**src/rtl/control_unit_pkg.sv**
```systemverilog
// Shared constants and types for the 8-bit RISC control unit:
// opcodes, ALU and write-data select codes, FSM states, decode bundle.
package control_unit_pkg;

    localparam logic [3:0] OP_NOP  = 4'h0;
    localparam logic [3:0] OP_ADD  = 4'h1;
    localparam logic [3:0] OP_SUB  = 4'h2;
    localparam logic [3:0] OP_AND  = 4'h3;
    localparam logic [3:0] OP_OR   = 4'h4;
    localparam logic [3:0] OP_MOV  = 4'h5;
    localparam logic [3:0] OP_LDI  = 4'h6;
    localparam logic [3:0] OP_BEQZ = 4'h7;
    localparam logic [3:0] OP_JMP  = 4'h8;
    localparam logic [3:0] OP_HALT = 4'hF;

    localparam logic [2:0] ALU_ADD    = 3'd0;
    localparam logic [2:0] ALU_SUB    = 3'd1;
    localparam logic [2:0] ALU_AND    = 3'd2;
    localparam logic [2:0] ALU_OR     = 3'd3;
    localparam logic [2:0] ALU_PASS_B = 3'd4;

    localparam logic [1:0] WSEL_ALU  = 2'd0;
    localparam logic [1:0] WSEL_IMM  = 2'd1;
    localparam logic [1:0] WSEL_REG2 = 2'd2;

    typedef enum logic [2:0] {
        ST_INIT,
        ST_FETCH,
        ST_DECODE,
        ST_FETCH_IMM,
        ST_EXEC,
        ST_WB,
        ST_HALT
    } state_e;

    typedef struct packed {
        logic [2:0] alu_op;
        logic [1:0] wdata_sel;
        logic       needs_imm;
        logic       writes_rf;
        logic       is_branch;
        logic       is_jmp;
        logic       is_halt;
    } dec_t;

    function automatic logic [3:0] opcode(input logic [7:0] ir);
        return ir[7:4];
    endfunction

endpackage

```
**src/rtl/control_unit_instr_decode.sv**
```systemverilog
// Combinational opcode decode of the instruction register.
// Illegal opcodes 9..E fall through to the all-zero (NOP) bundle.
module control_unit_instr_decode
    import control_unit_pkg::*;
(
    input  logic [7:0] ir_i,
    output dec_t       dec_o
);

    always_comb begin
        dec_o = '0;
        unique case (opcode(ir_i))
            OP_ADD: begin
                dec_o.alu_op    = ALU_ADD;
                dec_o.writes_rf = 1'b1;
            end
            OP_SUB: begin
                dec_o.alu_op    = ALU_SUB;
                dec_o.writes_rf = 1'b1;
            end
            OP_AND: begin
                dec_o.alu_op    = ALU_AND;
                dec_o.writes_rf = 1'b1;
            end
            OP_OR: begin
                dec_o.alu_op    = ALU_OR;
                dec_o.writes_rf = 1'b1;
            end
            OP_MOV: begin
                dec_o.alu_op    = ALU_PASS_B;
                dec_o.wdata_sel = WSEL_REG2;
                dec_o.writes_rf = 1'b1;
            end
            OP_LDI: begin
                dec_o.wdata_sel = WSEL_IMM;
                dec_o.needs_imm = 1'b1;
                dec_o.writes_rf = 1'b1;
            end
            OP_BEQZ: begin
                dec_o.alu_op    = ALU_PASS_B;
                dec_o.needs_imm = 1'b1;
                dec_o.is_branch = 1'b1;
            end
            OP_JMP: begin
                dec_o.needs_imm = 1'b1;
                dec_o.is_jmp    = 1'b1;
            end
            OP_HALT: dec_o.is_halt = 1'b1;
            default: dec_o = '0;
        endcase
    end

endmodule

```
**src/rtl/control_unit.sv**
```systemverilog
// Multi-cycle control FSM: fetches instruction bytes, sequences the
// 4x8 register file and drives ALU op, write-data select and PC.
module control_unit
    import control_unit_pkg::*;
#(
    parameter int              PC_W     = 8,
    parameter logic [PC_W-1:0] RESET_PC = '0
) (
    input  logic            clk,
    input  logic            reset,
    input  logic            instr_valid,
    input  logic [7:0]      instr,
    output logic            instr_ready,
    output logic [PC_W-1:0] pc,
    input  logic            alu_zero,
    output logic [2:0]      alu_op,
    output logic            rf_reset,
    output logic            rf_we,
    output logic [1:0]      reg1,
    output logic [1:0]      reg2,
    output logic [1:0]      wreg,
    output logic [1:0]      wdata_sel,
    output logic [7:0]      imm,
    output logic            halted
);

    state_e          state_q, state_d;
    logic [PC_W-1:0] pc_q, pc_d;
    logic [7:0]      ir_q, ir_d;
    logic [7:0]      imm_q, imm_d;
    logic            in_instr;
    dec_t            dec;

    control_unit_instr_decode u_instr_decode (
        .ir_i  (ir_q),
        .dec_o (dec)
    );

    always_ff @(posedge clk or posedge reset) begin
        if (reset) begin
            state_q <= ST_INIT;
            pc_q    <= RESET_PC;
            ir_q    <= '0;
            imm_q   <= '0;
        end else begin
            state_q <= state_d;
            pc_q    <= pc_d;
            ir_q    <= ir_d;
            imm_q   <= imm_d;
        end
    end

    always_comb begin
        state_d     = state_q;
        pc_d        = pc_q;
        ir_d        = ir_q;
        imm_d       = imm_q;
        instr_ready = 1'b0;
        rf_reset    = 1'b0;
        rf_we       = 1'b0;
        halted      = 1'b0;
        in_instr    = 1'b0;
        unique case (state_q)
            ST_INIT: begin
                rf_reset = 1'b1;
                state_d  = ST_FETCH;
            end
            ST_FETCH: begin
                instr_ready = 1'b1;
                if (instr_valid) begin
                    ir_d    = instr;
                    pc_d    = pc_q + PC_W'(1);
                    state_d = ST_DECODE;
                end
            end
            ST_DECODE: begin
                in_instr = 1'b1;
                if (dec.is_halt) begin
                    state_d = ST_HALT;
                end else if (dec.needs_imm) begin
                    state_d = ST_FETCH_IMM;
                end else begin
                    state_d = ST_EXEC;
                end
            end
            ST_FETCH_IMM: begin
                in_instr    = 1'b1;
                instr_ready = 1'b1;
                if (instr_valid) begin
                    imm_d   = instr;
                    pc_d    = pc_q + PC_W'(1);
                    state_d = ST_EXEC;
                end
            end
            ST_EXEC: begin
                in_instr = 1'b1;
                if (dec.is_jmp || (dec.is_branch && alu_zero)) begin
                    pc_d = PC_W'(imm_q);
                end
                state_d = dec.writes_rf ? ST_WB : ST_FETCH;
            end
            ST_WB: begin
                in_instr = 1'b1;
                rf_we    = 1'b1;
                state_d  = ST_FETCH;
            end
            ST_HALT: halted = 1'b1;
            default: state_d = ST_INIT;
        endcase
    end

    // Datapath selects are only meaningful while an instruction is in flight.
    always_comb begin
        reg1      = '0;
        reg2      = '0;
        wreg      = '0;
        alu_op    = '0;
        wdata_sel = '0;
        if (in_instr) begin
            reg1      = ir_q[3:2];
            reg2      = dec.is_branch ? ir_q[3:2] : ir_q[1:0];
            wreg      = ir_q[3:2];
            alu_op    = dec.alu_op;
            wdata_sel = dec.wdata_sel;
        end
    end

    assign pc  = pc_q;
    assign imm = imm_q;

endmodule
```
**config.mk**
```make
export PLATFORM = asap7
export DESIGN_NAME = control_unit
export DESIGN_NICKNAME = d
export VERILOG_FILES = /design/src/rtl/control_unit_pkg.sv /design/src/rtl/control_unit_instr_decode.sv /design/src/rtl/control_unit.sv
export SDC_FILE = /design/constraint.sdc
export NUM_CORES = 1
export LEC_CHECK = 0
export BUFFER_PORTS_ARGS = -buffer_cell BUFx4_ASAP7_75t_R
export CORE_UTILIZATION = 60
export CORNER = BC
export CTS_BUF_LIST = BUFx8_ASAP7_75t_R
export CTS_CLUSTER_SIZE = 8
export DETAILED_ROUTE_END_ITERATION = 7
export GPL_TIMING_DRIVEN = 0
export PLACE_DENSITY = 0.86
export SLEW_MARGIN = 15
export SYNTH_ARGS = -nofsm -noshare
export SYNTH_HDL_FRONTEND = slang
export SYNTH_HIERARCHICAL = 1
export SYNTH_MINIMUM_KEEP_SIZE = 0
export SYNTH_SLANG_ARGS = --single-unit
```
**constraint.sdc**
```tcl
# times in ps, capacitances in fF
create_clock -name clk -period 490 [get_ports clk]
set_clock_uncertainty 5 [all_clocks]
set_input_delay 0 -clock clk [delete_from_list [all_inputs] [get_ports clk]]
set_output_delay 0 -clock clk [all_outputs]
set_load 2 [all_outputs]
```
# Yosys cells after proc, flatten, opt, wreduce, memory -nomap -nowiden
# Index checks and enable logic that the tools add are counted.
# totals
ff_bits	27
inputBits	12
out_inout_bits	31
elab_cells	65
# op_classes
add_sub_neg	1
n_eq_ne	19
n_mux	26
n_bitwise	1
reduce_logical	14
# ops
cell	count
$mux W3	6
$pmux W3 S6	1
$eq A4 B3 Y1 const B	4
$mux W8	2
$pmux W8 S2	1
$pmux W3 S4	1
$mux W1	10
$eq A3 B3 Y1 const B	3
$add A8 B1 Y8 const B	1
$eq A4 B2 Y1 const B	2
$eq A4 B4 Y1 const B	2
$mux W2	4
$eq A3 B2 Y1 const B	2
$ne A2 B2 Y1 const B	3
$reduce_and A3 Y1	2
$reduce_or A2 Y1	3
$reduce_or A6 Y1	1
$eq A4 B1 Y1 const B	1
$pmux W2 S2	1
$reduce_and A2 Y1	2
$reduce_or A4 Y1	1
$eq A3 B1 Y1 const B	1
$logic_not A3 Y1	1
$reduce_or A3 Y1	1
other kinds (5)	5

# Longest topological paths before layout
# Gate-level depths: netlist (run 1).
# depth
word_depth	6
ltp_mapped	8
mapped_depth_nobuf	8

# Hierarchy
# Netlist (run 1), hierarchy kept.
# modules_own_cells
module	instances	cells_each	area_per_inst_um2	seq_area_each_um2
control_unit	1	171	23.372	10.235
control_unit_instr_decode	1	23	2.420	0.000

# Worst setup path after synthesis (run 1)
# No wires, ideal clock.
# synth_timing
path_kind	register to register
startpoint	register ir_q[7]
endpoint	register pc_q[0] (netlist: pc[0])
t_arrival_ps	209.1
slack_ps	261.1
path_stages_with_launch	9
n_path_buf	0
period_less_slack_ps	228.9
cell_sequence	DFFASRHQNx1 > INVx1 > INVx1 > AND3x1 > AND2x2 > AOI21x1 > OR4x2 > NAND2x1 > OA211x2
# synth_lines
item	line	text
from (decl)	control_unit.sv:29	logic [7:0] ir_q, ir_d;
from (signal assigned)	control_unit.sv:48	ir_q <= ir_d;
to (signal assigned)	control_unit.sv:47	pc_q <= pc_d;
to (decl)	control_unit.sv:28	logic [PC_W-1:0] pc_q, pc_d;

==> results.json, run 1 <==
{
  "seqPwrFrac_pct": 27.7,
  "setup_violations": 0,
  "dr_wl_m4_um": 73,
  "coreArea_um2": 40.2,
  "placed_area_um2": 32.6,
  "start_util_pct": 64.1,
  "drt_iter0_drc": 47,
  "htreeDepth": 1,
  "top_layer": "M5",
  "dieHeight_um": 8.56,
  "min_path_cells": 4,
  "yosys.area_share.adder_pct": 0,
  "synth_top_area_cell": "DFFASRHQNx1",
  "clk_latency_ps": 36,
  "synth_top_area_share_pct": 39.7,
  "wirelength_m2_um": 175,
  "power_per_cell_area_nw_per_um2": 19000,
  "switching_share_pct": 38.6,
  "r2r_slack_ps": 234,
  "boundaryPins": 43,
  "m3_length_um": 284,
  "wire_per_inst_um": 1.68,
  "drc": 0,
  "fin_ws_ps": 234,
  "hp-class": "in2reg",
  "cts_sinks": 27,
  "gp_congestion": 0.530,
  "postCtsSetupBuffers": 0,
  "synth-xor-area-share_pct": 1.92,
  "synth_compound_area_share_pct": 22.2,
  "critPathCaptureType": "register",
  "grt_pass1_vias": 2014,
  "syn_to_final_growth_pct": 33.2,
  "synth_area_leaders": "DFFASRHQNx1 40%, OA21x2 7.9%, INVx1 5.8%",
  "avgSynthCellArea_um2": 0.133,
  "clk_pin_slew_ps": 15,
  "design_area_um2": 34.4,
  "yosysUniqueCellTypes": 33,
  "drive_above_1_share_pct": 45.9,
  "cts_buffers": 3,
  "slew_headroom_pct": 47.3,
  "startpoint_type": "register",
  "p_leak_nw": 19.2,
  "power.clock.fraction_pct": 8.3,
  "globalRouteTotalUtil_pct": 9.45,
  "dr.pass1.iters": 3,
  "syn_area_um2": 25.8,
  "die-area_um2": 73.2,
  "period_minus_slack_ps": 256,
  "synth_flop_cell": "DFFASRHQNx1",
  "vias_per_cell": 6.59,
  "hold_slack_ps": 1.24,
  "postRouteAntennaNets": 0,
  "synth_common_cells": "34 x INVx1, 27 x DFFASRHQNx1, 20 x OA21x2, 11 x NAND2x1",
  "synth_comb_area_leader": "simple AND/OR/NAND/NOR gates",
  "synth_warnings": 33,
  "rsz0062_at_grt": "false",
  "yosysMostFrequentCell": "INVx1",
  "intPower_mw": 0.401,
  "slew_viol_final": 0,
  "ir_drop_mv": 5.79,
  "drt-total-wl_um": 554,
  "arrival_ps": 272,
  "gr-total-overflow": 0,
  "via_count": 2167,
  "post-place-ws_ps": 240,
  "finalHoldViolCount": 0,
  "crit_required_ps": 507,
  "cts_tree": "done",
  "post-route-period-util_pct": 52.2,
  "nFillCells": 176,
  "synth-seq-area-share_pct": 39.7,
  "crit_fanout": 9,
  "worst_pin_slew_ps": 169,
  "async_flop_share_pct": 100,
  "synth_seq_cells": 27,
  "clock_path_buffers": 2,
  "setup_tns_ps": 0,
  "setup.worst_path.class": "reg2reg",
  "drv_cap": 0,
  "nNetsFinal": 296,
  "dpl.hpwl_um": 393,
  "max_freq_mhz": 3910,
  "ctsResizeCount": 0,
  "power_frac_comb_pct": 64.1,
  "reg2regPathDepth": 8,
  "io_buffer_count": 42,
  "die_w_um": 8.56,
  "synthCells": 194,
  "antenna_cells": 0,
  "yosys.area_share.simple_pct": 24.4,
  "rows": 23,
  "outcome": "finished clean",
  "grt_pass1_wl_um": 929,
  "p_switching_mw": 0.253,
  "root_buffer": "BUFx8",
  "grt_max_degree": 28
}
[per-stage QoR]
| stage | std cells | utilization, % | total power [mW] |
|---|---|---|---|
| after floorplan | 220 | - | 0.486 |
| after global placement | 308 | 80.9 | 0.592 |
| after detailed placement | 308 | 80.9 | 0.595 |
| after CTS | 329 | 85.4 | 0.652 |
| after global routing | 329 | 85.4 | 0.675 |
| final | 329 | 85.4 | 0.654 |
[placed cells by master (no fill, tap or decap), types with 4 or more instances in the layout]
cell type,instances
BUFx4,42
INVx1,35
DFFASRHQNx1,27
TIEHIx1,27
BUFx2,22
OA21x2,20
NAND2x1,11
OR4x1,10
OR2x2,10
AND2x2,10
OAI21x1,9
AND3x1,9
AO32x1,6
AO22x1,6
OR3x1,5
OA211x2,5
BUFx3,4
[cells by family after synthesis]
kind of cell	Yosys count
AND/OR/NAND/NOR	65
AO/OA/AOI/OAI	50
buffers and inverters	48
flip-flops	27
XOR/XNOR	3
other	1
[registers in the layout, summed over array words and instances (netlist names)]
name     count
pc           8
state_q      3
imm          8
ir_q         8
[layer usage]
metal,vias up,global-route usage (%)
M7,-,0
M6,0,0
M5,0,2.46
M4,31,2.52
M3,207,19.9
M2,1124,20.9
M1,805,-
[what timing repair did]
item | in CTS | in global routing
setup endpoints to repair | 0 | 0
hold buffers | 17 | 0
endpoints found under the hold margin | 17 | 0
[power groups by stage]
stage / registers (mW) / logic [mW] / clock network, mW
after floorplan: 0.177 / 0.309 / 0
after global placement: 0.181 / 0.410 / 0
after detailed placement: 0.182 / 0.413 / 0
after CTS: 0.180 / 0.417 / 0.0545
after global routing: 0.183 / 0.436 / 0.0563
final: 0.181 / 0.419 / 0.0542
[final timing paths]
check / from / to
setup / recovery: ir_q[7] / pc[0]
hold / removal: instr[1] / ir_q[1]
setup reg to reg: ir_q[7] / pc[0]
hold reg to reg: imm[6] / imm[6]
max in group asynchronous: reset / ir_q[7]
min in group asynchronous: reset / pc[3]
[area by class of cell]
cell class	count	area [um^2]	share of cell area, %
Multi-Input combinational cell	118	12.5	36.4
Sequential cell	27	10.2	29.8
Timing Repair Buffer	59	5.53	16.1
Inverter	35	1.59	4.62
Buffer	13	1.41	4.12
Tap cell	46	1.34	3.90
Tie cell	27	1.18	3.44
Clock buffer	3	0.525	1.53
Clock inverter	1	0.0437	0.127
[worst max-delay path, stage by stage, from the launching register on]
cell and delay (ps):
DFFASRHQNx1 41, INVx1 18, INVx1 19, AND3x1 25, AND2x2 25, AOI21x1 10, OR4x2 43, NAND2x1 28
OA211x2 26
Power figures use the tool's default switching activity.
==> run 2, diff against run 1 <==
CORE_UTILIZATION = 57   (was 60)
PLACE_DENSITY = 0.83   (was 0.86)
clock period = 257 ps   (was 490 ps; I/O delays follow)
==> run 2 against run 1 <==
Against the previous run:
- first-iteration DRC count is 26% higher
- die area grew 4.0%
- design area up 0.34%
- sequential share of layout area shrank 0.10 points
- non-clock buffer count unchanged
- sequential cell count is the same
- setup slack got worse by 220 ps
- worst hold slack better by 0.066 ps
- global-route usage down 0.54 points
- power grew 91%
- largest cell class unchanged
- largest power group unchanged
==> results.json, run 2 (synthesis gave the netlist of run 1 again) <==
{
  "outcome": "finished clean",
  "post-route-period-util_pct": 95.6,
  "dpl.hpwl_um": 401,
  "slew_headroom_pct": 44.7,
  "final_cell_count_no_fill": 331,
  "critPathCaptureType": "register",
  "multiInputGateArea_um2": 12.6,
  "setup_violations": 0,
  "power_per_cell_area_nw_per_um2": 36100,
  "wirelength_m2_um": 196,
  "syn_to_final_growth_pct": 33.7,
  "nFillCells": 221,
  "slew_viol_final": 0,
  "cts_sinks": 27,
  "postCtsSetupBuffers": 0,
  "dr_wl_m4_um": 55,
  "arrival_ps": 263,
  "drv_cap": 0,
  "gp_congestion": 0.542,
  "die-area_um2": 76.1,
  "drive_above_1_share_pct": 46.3,
  "postRouteAntennaNets": 0,
  "top_usage_layer": "M2",
  "ir_drop_mv": 6.42,
  "dp_cells": 310,
  "root_buffer": "BUFx8",
  "grt_use_m4_pct": 2.73,
  "wire_per_inst_um": 1.65,
  "drt_iter0_drc": 59,
  "setup_tns_ps": 0,
  "hold_start": "instr[1]",
  "die_w_um": 8.73,
  "area.sequential_um2": 10.2,
  "grt_pass1_vias": 1865,
  "drc": 0,
  "cp-startpoint": "ir_q[7]",
  "period_minus_slack_ps": 246,
  "clk_latency_ps": 35,
  "vias_per_cell": 6.32,
  "dieHeight_um": 8.73,
  "final_common_cell": "BUFx4",
  "grt_use_m2_pct": 20.7,
  "rsz0062_at_grt": "false",
  "coreArea_um2": 43.4,
  "clock_path_buffers": 2,
  "max_freq_mhz": 4070,
  "nNetsFinal": 296,
  "boundaryPins": 43,
  "layout_common_cells": "42 x BUFx4, 35 x INVx1, 27 x DFFASRHQNx1, 27 x TIEHIx1, 22 x BUFx2",
  "grt_max_degree": 28,
  "worst_pin_slew_ps": 177,
  "crit_fanout": 9,
  "grt_pass1_wl_um": 880,
  "finalHoldViolCount": 0,
  "p_leak_nw": 19.2,
  "rows": 24,
  "use_m3_pct": 17.3,
  "worstReg2RegStart": "ir_q[7]",
  "cts_tree": "done",
  "drt-total-wl_um": 545,
  "antenna_cells": 0,
  "gr-total-overflow": 0,
  "clk_pin_slew_ps": 15,
  "cts_buffers": 3,
  "globalRouteTotalUtil_pct": 8.91,
  "hp-class": "in2reg",
  "setup.worst_path.class": "reg2reg",
  "m3_length_um": 270,
  "htreeDepth": 1,
  "startpoint_type": "register",
  "io_buffer_count": 42,
  "via_count": 2092,
  "dr.pass1.iters": 4,
  "start_util_pct": 59.4,
  "crit_required_ps": 274
}
## run 2: changes by cell type in the layout (fill, tap and decap cells not counted)
cell	previous run	this run
NAND2x2	0	1
NAND2x1	11	10
## run 2: repair_timing
item,in CTS,in global routing
endpoints found under the setup margin,0,4
hold endpoints to repair,17,0
resized for setup,0,1
hold buffers,17,0
## run 2: metrics by stage
step | util [%] | total power [mW] | setup WS [ps] | instance area (um^2) | hold slack, ps
floorplan | - | 0.926 | 28.1 | 26.9 | -0.116
global placement | 75.2 | 1.13 | 8.27 | 32.6 | 17.4
detailed placement | 75.2 | 1.14 | 8.04 | 32.6 | 17.6
CTS | 79.3 | 1.24 | 5.34 | 34.4 | 1.59
global route | 79.5 | 1.29 | 5.28 | 34.5 | 1.54
finish | 79.5 | 1.25 | 11.3 | 34.5 | 1.31
## run 2: cell type report
| class | count | area share [%] |
|---|---|---|
| multi-input cells | 118 | 36.4 |
| flip-flops and latches | 27 | 29.7 |
| tie cells | 27 | 3.42 |
| plain buffers | 13 | 4.10 |
| well taps | 48 | 4.06 |
| repair buffers | 59 | 16.0 |
| clock buffers | 3 | 1.52 |
| inverters | 35 | 4.61 |
| clock inverters | 1 | 0.127 |
## run 2: path summary, 6_finish.rpt
kind,endpoint,slack (ps),depth (start not counted)
setup / recovery,pc[0],11,8
max in group asynchronous,state_q[1],212,2
hold / removal,ir_q[1],1,4
setup reg to reg,pc[0],11,8
hold reg to reg,imm[6],44,2
min in group asynchronous,imm[3],4,2
## run 2: worst max-delay path, stage by stage (launching register included)
cell and delay, ps:
DFFASRHQNx1 40, INVx1 17, INVx1 20, AND3x1 25, AND2x2 25, AOI21x1 10, OR4x2 44, NAND2x2 20
OA211x2 23
## run 2: report_power, final
group / leakage [nW] / internal, mW / switching (mW) / total, mW
clock: 0.473 / 0.0542 / 0.0507 / 0.105
combinational: 15.5 / 0.436 / 0.363 / 0.799
sequential: 3.25 / 0.276 / 0.0668 / 0.343
total: 19.2 / 0.766 / 0.480 / 1.25
## run 2: per-layer routing
layer,part of all wire (%),vias to the layer above
M1,-,804
M2,36,1130
M3,50,131
M4,10,27
M5,4.2,0
M6,0,0
M7,0,-
==> run 3, diff against run 2 <==
BUFFER_PORTS_ARGS = not set   (was -buffer_cell BUFx4_ASAP7_75t_R)
CORE_UTILIZATION = 65   (was 57)
DONT_BUFFER_PORTS = 1   (was not set)
==> run 3 against run 2 <==
Against the previous run:
- power shrank 8.6%
- critical path type unchanged
- sequential share of layout area grew 2.8 points
- clock power is essentially flat
- global-route usage grew 1.3 points
- critical path depth is the same
- count of clock-buffer cells in the layout is the same
- routed wire length grew 3.1%
- fmax shrank 0.48%
- die area shrank 9.5%
- design area shrank 8.6%
- first-iteration DRC count shrank 8.5%
- largest power group unchanged
==> results.json, run 3 (synthesis gave the netlist of run 1 again) <==
{
  "crit_fanout": 9,
  "antenna_cells": 0,
  "setup.worst_path.class": "reg2reg",
  "layout_common_cells": "41 x BUFx2, 35 x INVx1, 27 x DFFASRHQNx1, 27 x TIEHIx1, 20 x OA21x2",
  "nNetsFinal": 273,
  "io_buffer_count": 0,
  "root_buffer": "BUFx8",
  "dieHeight_um": 8.30,
  "globalRouteTotalUtil_pct": 10.2,
  "final_common_cell": "BUFx2",
  "clock_path_buffers": 2,
  "syn_to_final_growth_pct": 22.2,
  "critPathCaptureType": "register",
  "dr.pass1.iters": 4,
  "coreArea_um2": 38.9,
  "dpl.hpwl_um": 389,
  "cts_tree": "done",
  "rsz0062_at_grt": "false",
  "cts_sinks": 27,
  "timing.rr.end": "pc[0]",
  "drt_iter0_drc": 54,
  "drive_above_1_share_pct": 41.5,
  "clk_latency_ps": 35,
  "finalHoldViolCount": 0,
  "die-area_um2": 68.9,
  "crit_required_ps": 274,
  "period_minus_slack_ps": 247,
  "vias_per_cell": 6.77,
  "arrival_ps": 264,
  "drt-total-wl_um": 562,
  "die_w_um": 8.30,
  "boundaryPins": 43,
  "hp-class": "in2reg",
  "reg2regPathDepth": 8,
  "multiInputGateArea_um2": 12.6,
  "grt_pass1_wl_um": 892,
  "start_util_pct": 66.3,
  "cp-startpoint": "ir_q[7]",
  "rows": 23,
  "crit_end": "pc[0]",
  "nFillCells": 163,
  "gp_congestion": 0.545,
  "wire_per_inst_um": 1.84,
  "grt_pass1_vias": 1900,
  "setup_violations": 0,
  "r2r_slack_ps": 10,
  "dp_cells": 266,
  "worstReg2RegStart": "ir_q[7]",
  "clk_pin_slew_ps": 14,
  "outcome": "finished clean",
  "post-place-ws_ps": 8.59,
  "startpoint_type": "register",
  "area.sequential_um2": 10.2,
  "final_cell_count_no_fill": 306,
  "worst_pin_slew_ps": 172,
  "grt_max_degree": 28,
  "fin_ws_ps": 10.1,
  "hold_slack_ps": 1.15,
  "post-route-period-util_pct": 96.1,
  "slew_headroom_pct": 46.4,
  "ir_drop_mv": 11.9,
  "htreeDepth": 1,
  "cts_buffers": 3,
  "p_leak_nw": 16.6,
  "via_count": 2073,
  "power_mw": 1.14,
  "slew_viol_final": 0,
  "drc": 0,
  "power_per_cell_area_nw_per_um2": 36100,
  "gr-total-overflow": 0,
  "max_freq_mhz": 4050,
  "drv_cap": 0,
  "setup_tns_ps": 0,
  "postRouteAntennaNets": 0
}
-- run 3: cell count changes in the layout (fill, tap and decap cells not counted), sizes merged --
cell and delta:
BUF -23
-- run 3: report_power, final --
part	total (mW)	switching (mW)	internal, mW
logic	0.693	0.357	0.335
clock network	0.103	0.0487	0.0542
registers	0.344	0.0673	0.276
-- run 3: per-layer routing --
| metal | track usage (%) | wire (um) |
|---|---|---|
| M2 | 22.0 | 177 |
| M3 | 22.0 | 287 |
| M4 | 3.54 | 79 |
| M5 | 1.86 | 18 |
| M6 | 0 | 0 |
| M7 | 0 | 0 |
-- run 3: cell type report --
type,instances,area share (%)
Buffer,13,4.49
Clock buffer,3,1.67
Clock inverter,1,0.139
Inverter,35,5.04
Multi-Input combinational cell,118,39.9
Sequential cell,27,32.5
Tap cell,46,4.26
Tie cell,27,3.75
Timing Repair Buffer,36,8.33
-- run 3: through the flow --
stage / util [%] / area, um^2
global route: 81.0 / 31.5
global placement: 72.7 / 28.3
CTS: 80.9 / 31.5
floorplan: - / 26.9
detailed placement: 72.7 / 28.3
finish: 81.0 / 31.5
-- run 3: timing repair --
| item | CTS | global route |
|---|---|---|
| resized for setup | 0 | 1 |
| setup buffers | 0 | 0 |
| hold buffers | 36 | 0 |
| endpoints found under the hold margin | 45 | 0 |
| endpoints found under the setup margin | 0 | 4 |
-- run 3: worst max-delay path, cell delays in order (launching register included) --
cell and delay (ps):
DFFASRHQNx1 40, INVx1 18, INVx1 19, AND3x1 26, AND2x2 25, AOI21x1 11
OR4x2 44, NAND2x2 20, OA211x2 23
-- run 3: how the worst min path moves through the flow --
stage	cells after the start	endpoint	startpoint	slack [ps]
floorplan	1	imm[0]	instr[0]	-0.1
global placement	1	imm[7]	instr[7]	0.1
detailed placement	1	imm[0]	instr[0]	0.1
CTS	3	pc[0]	instr_valid	0.1
global route	3	pc[0]	instr_valid	1
finish	3	pc[0]	instr_valid	1
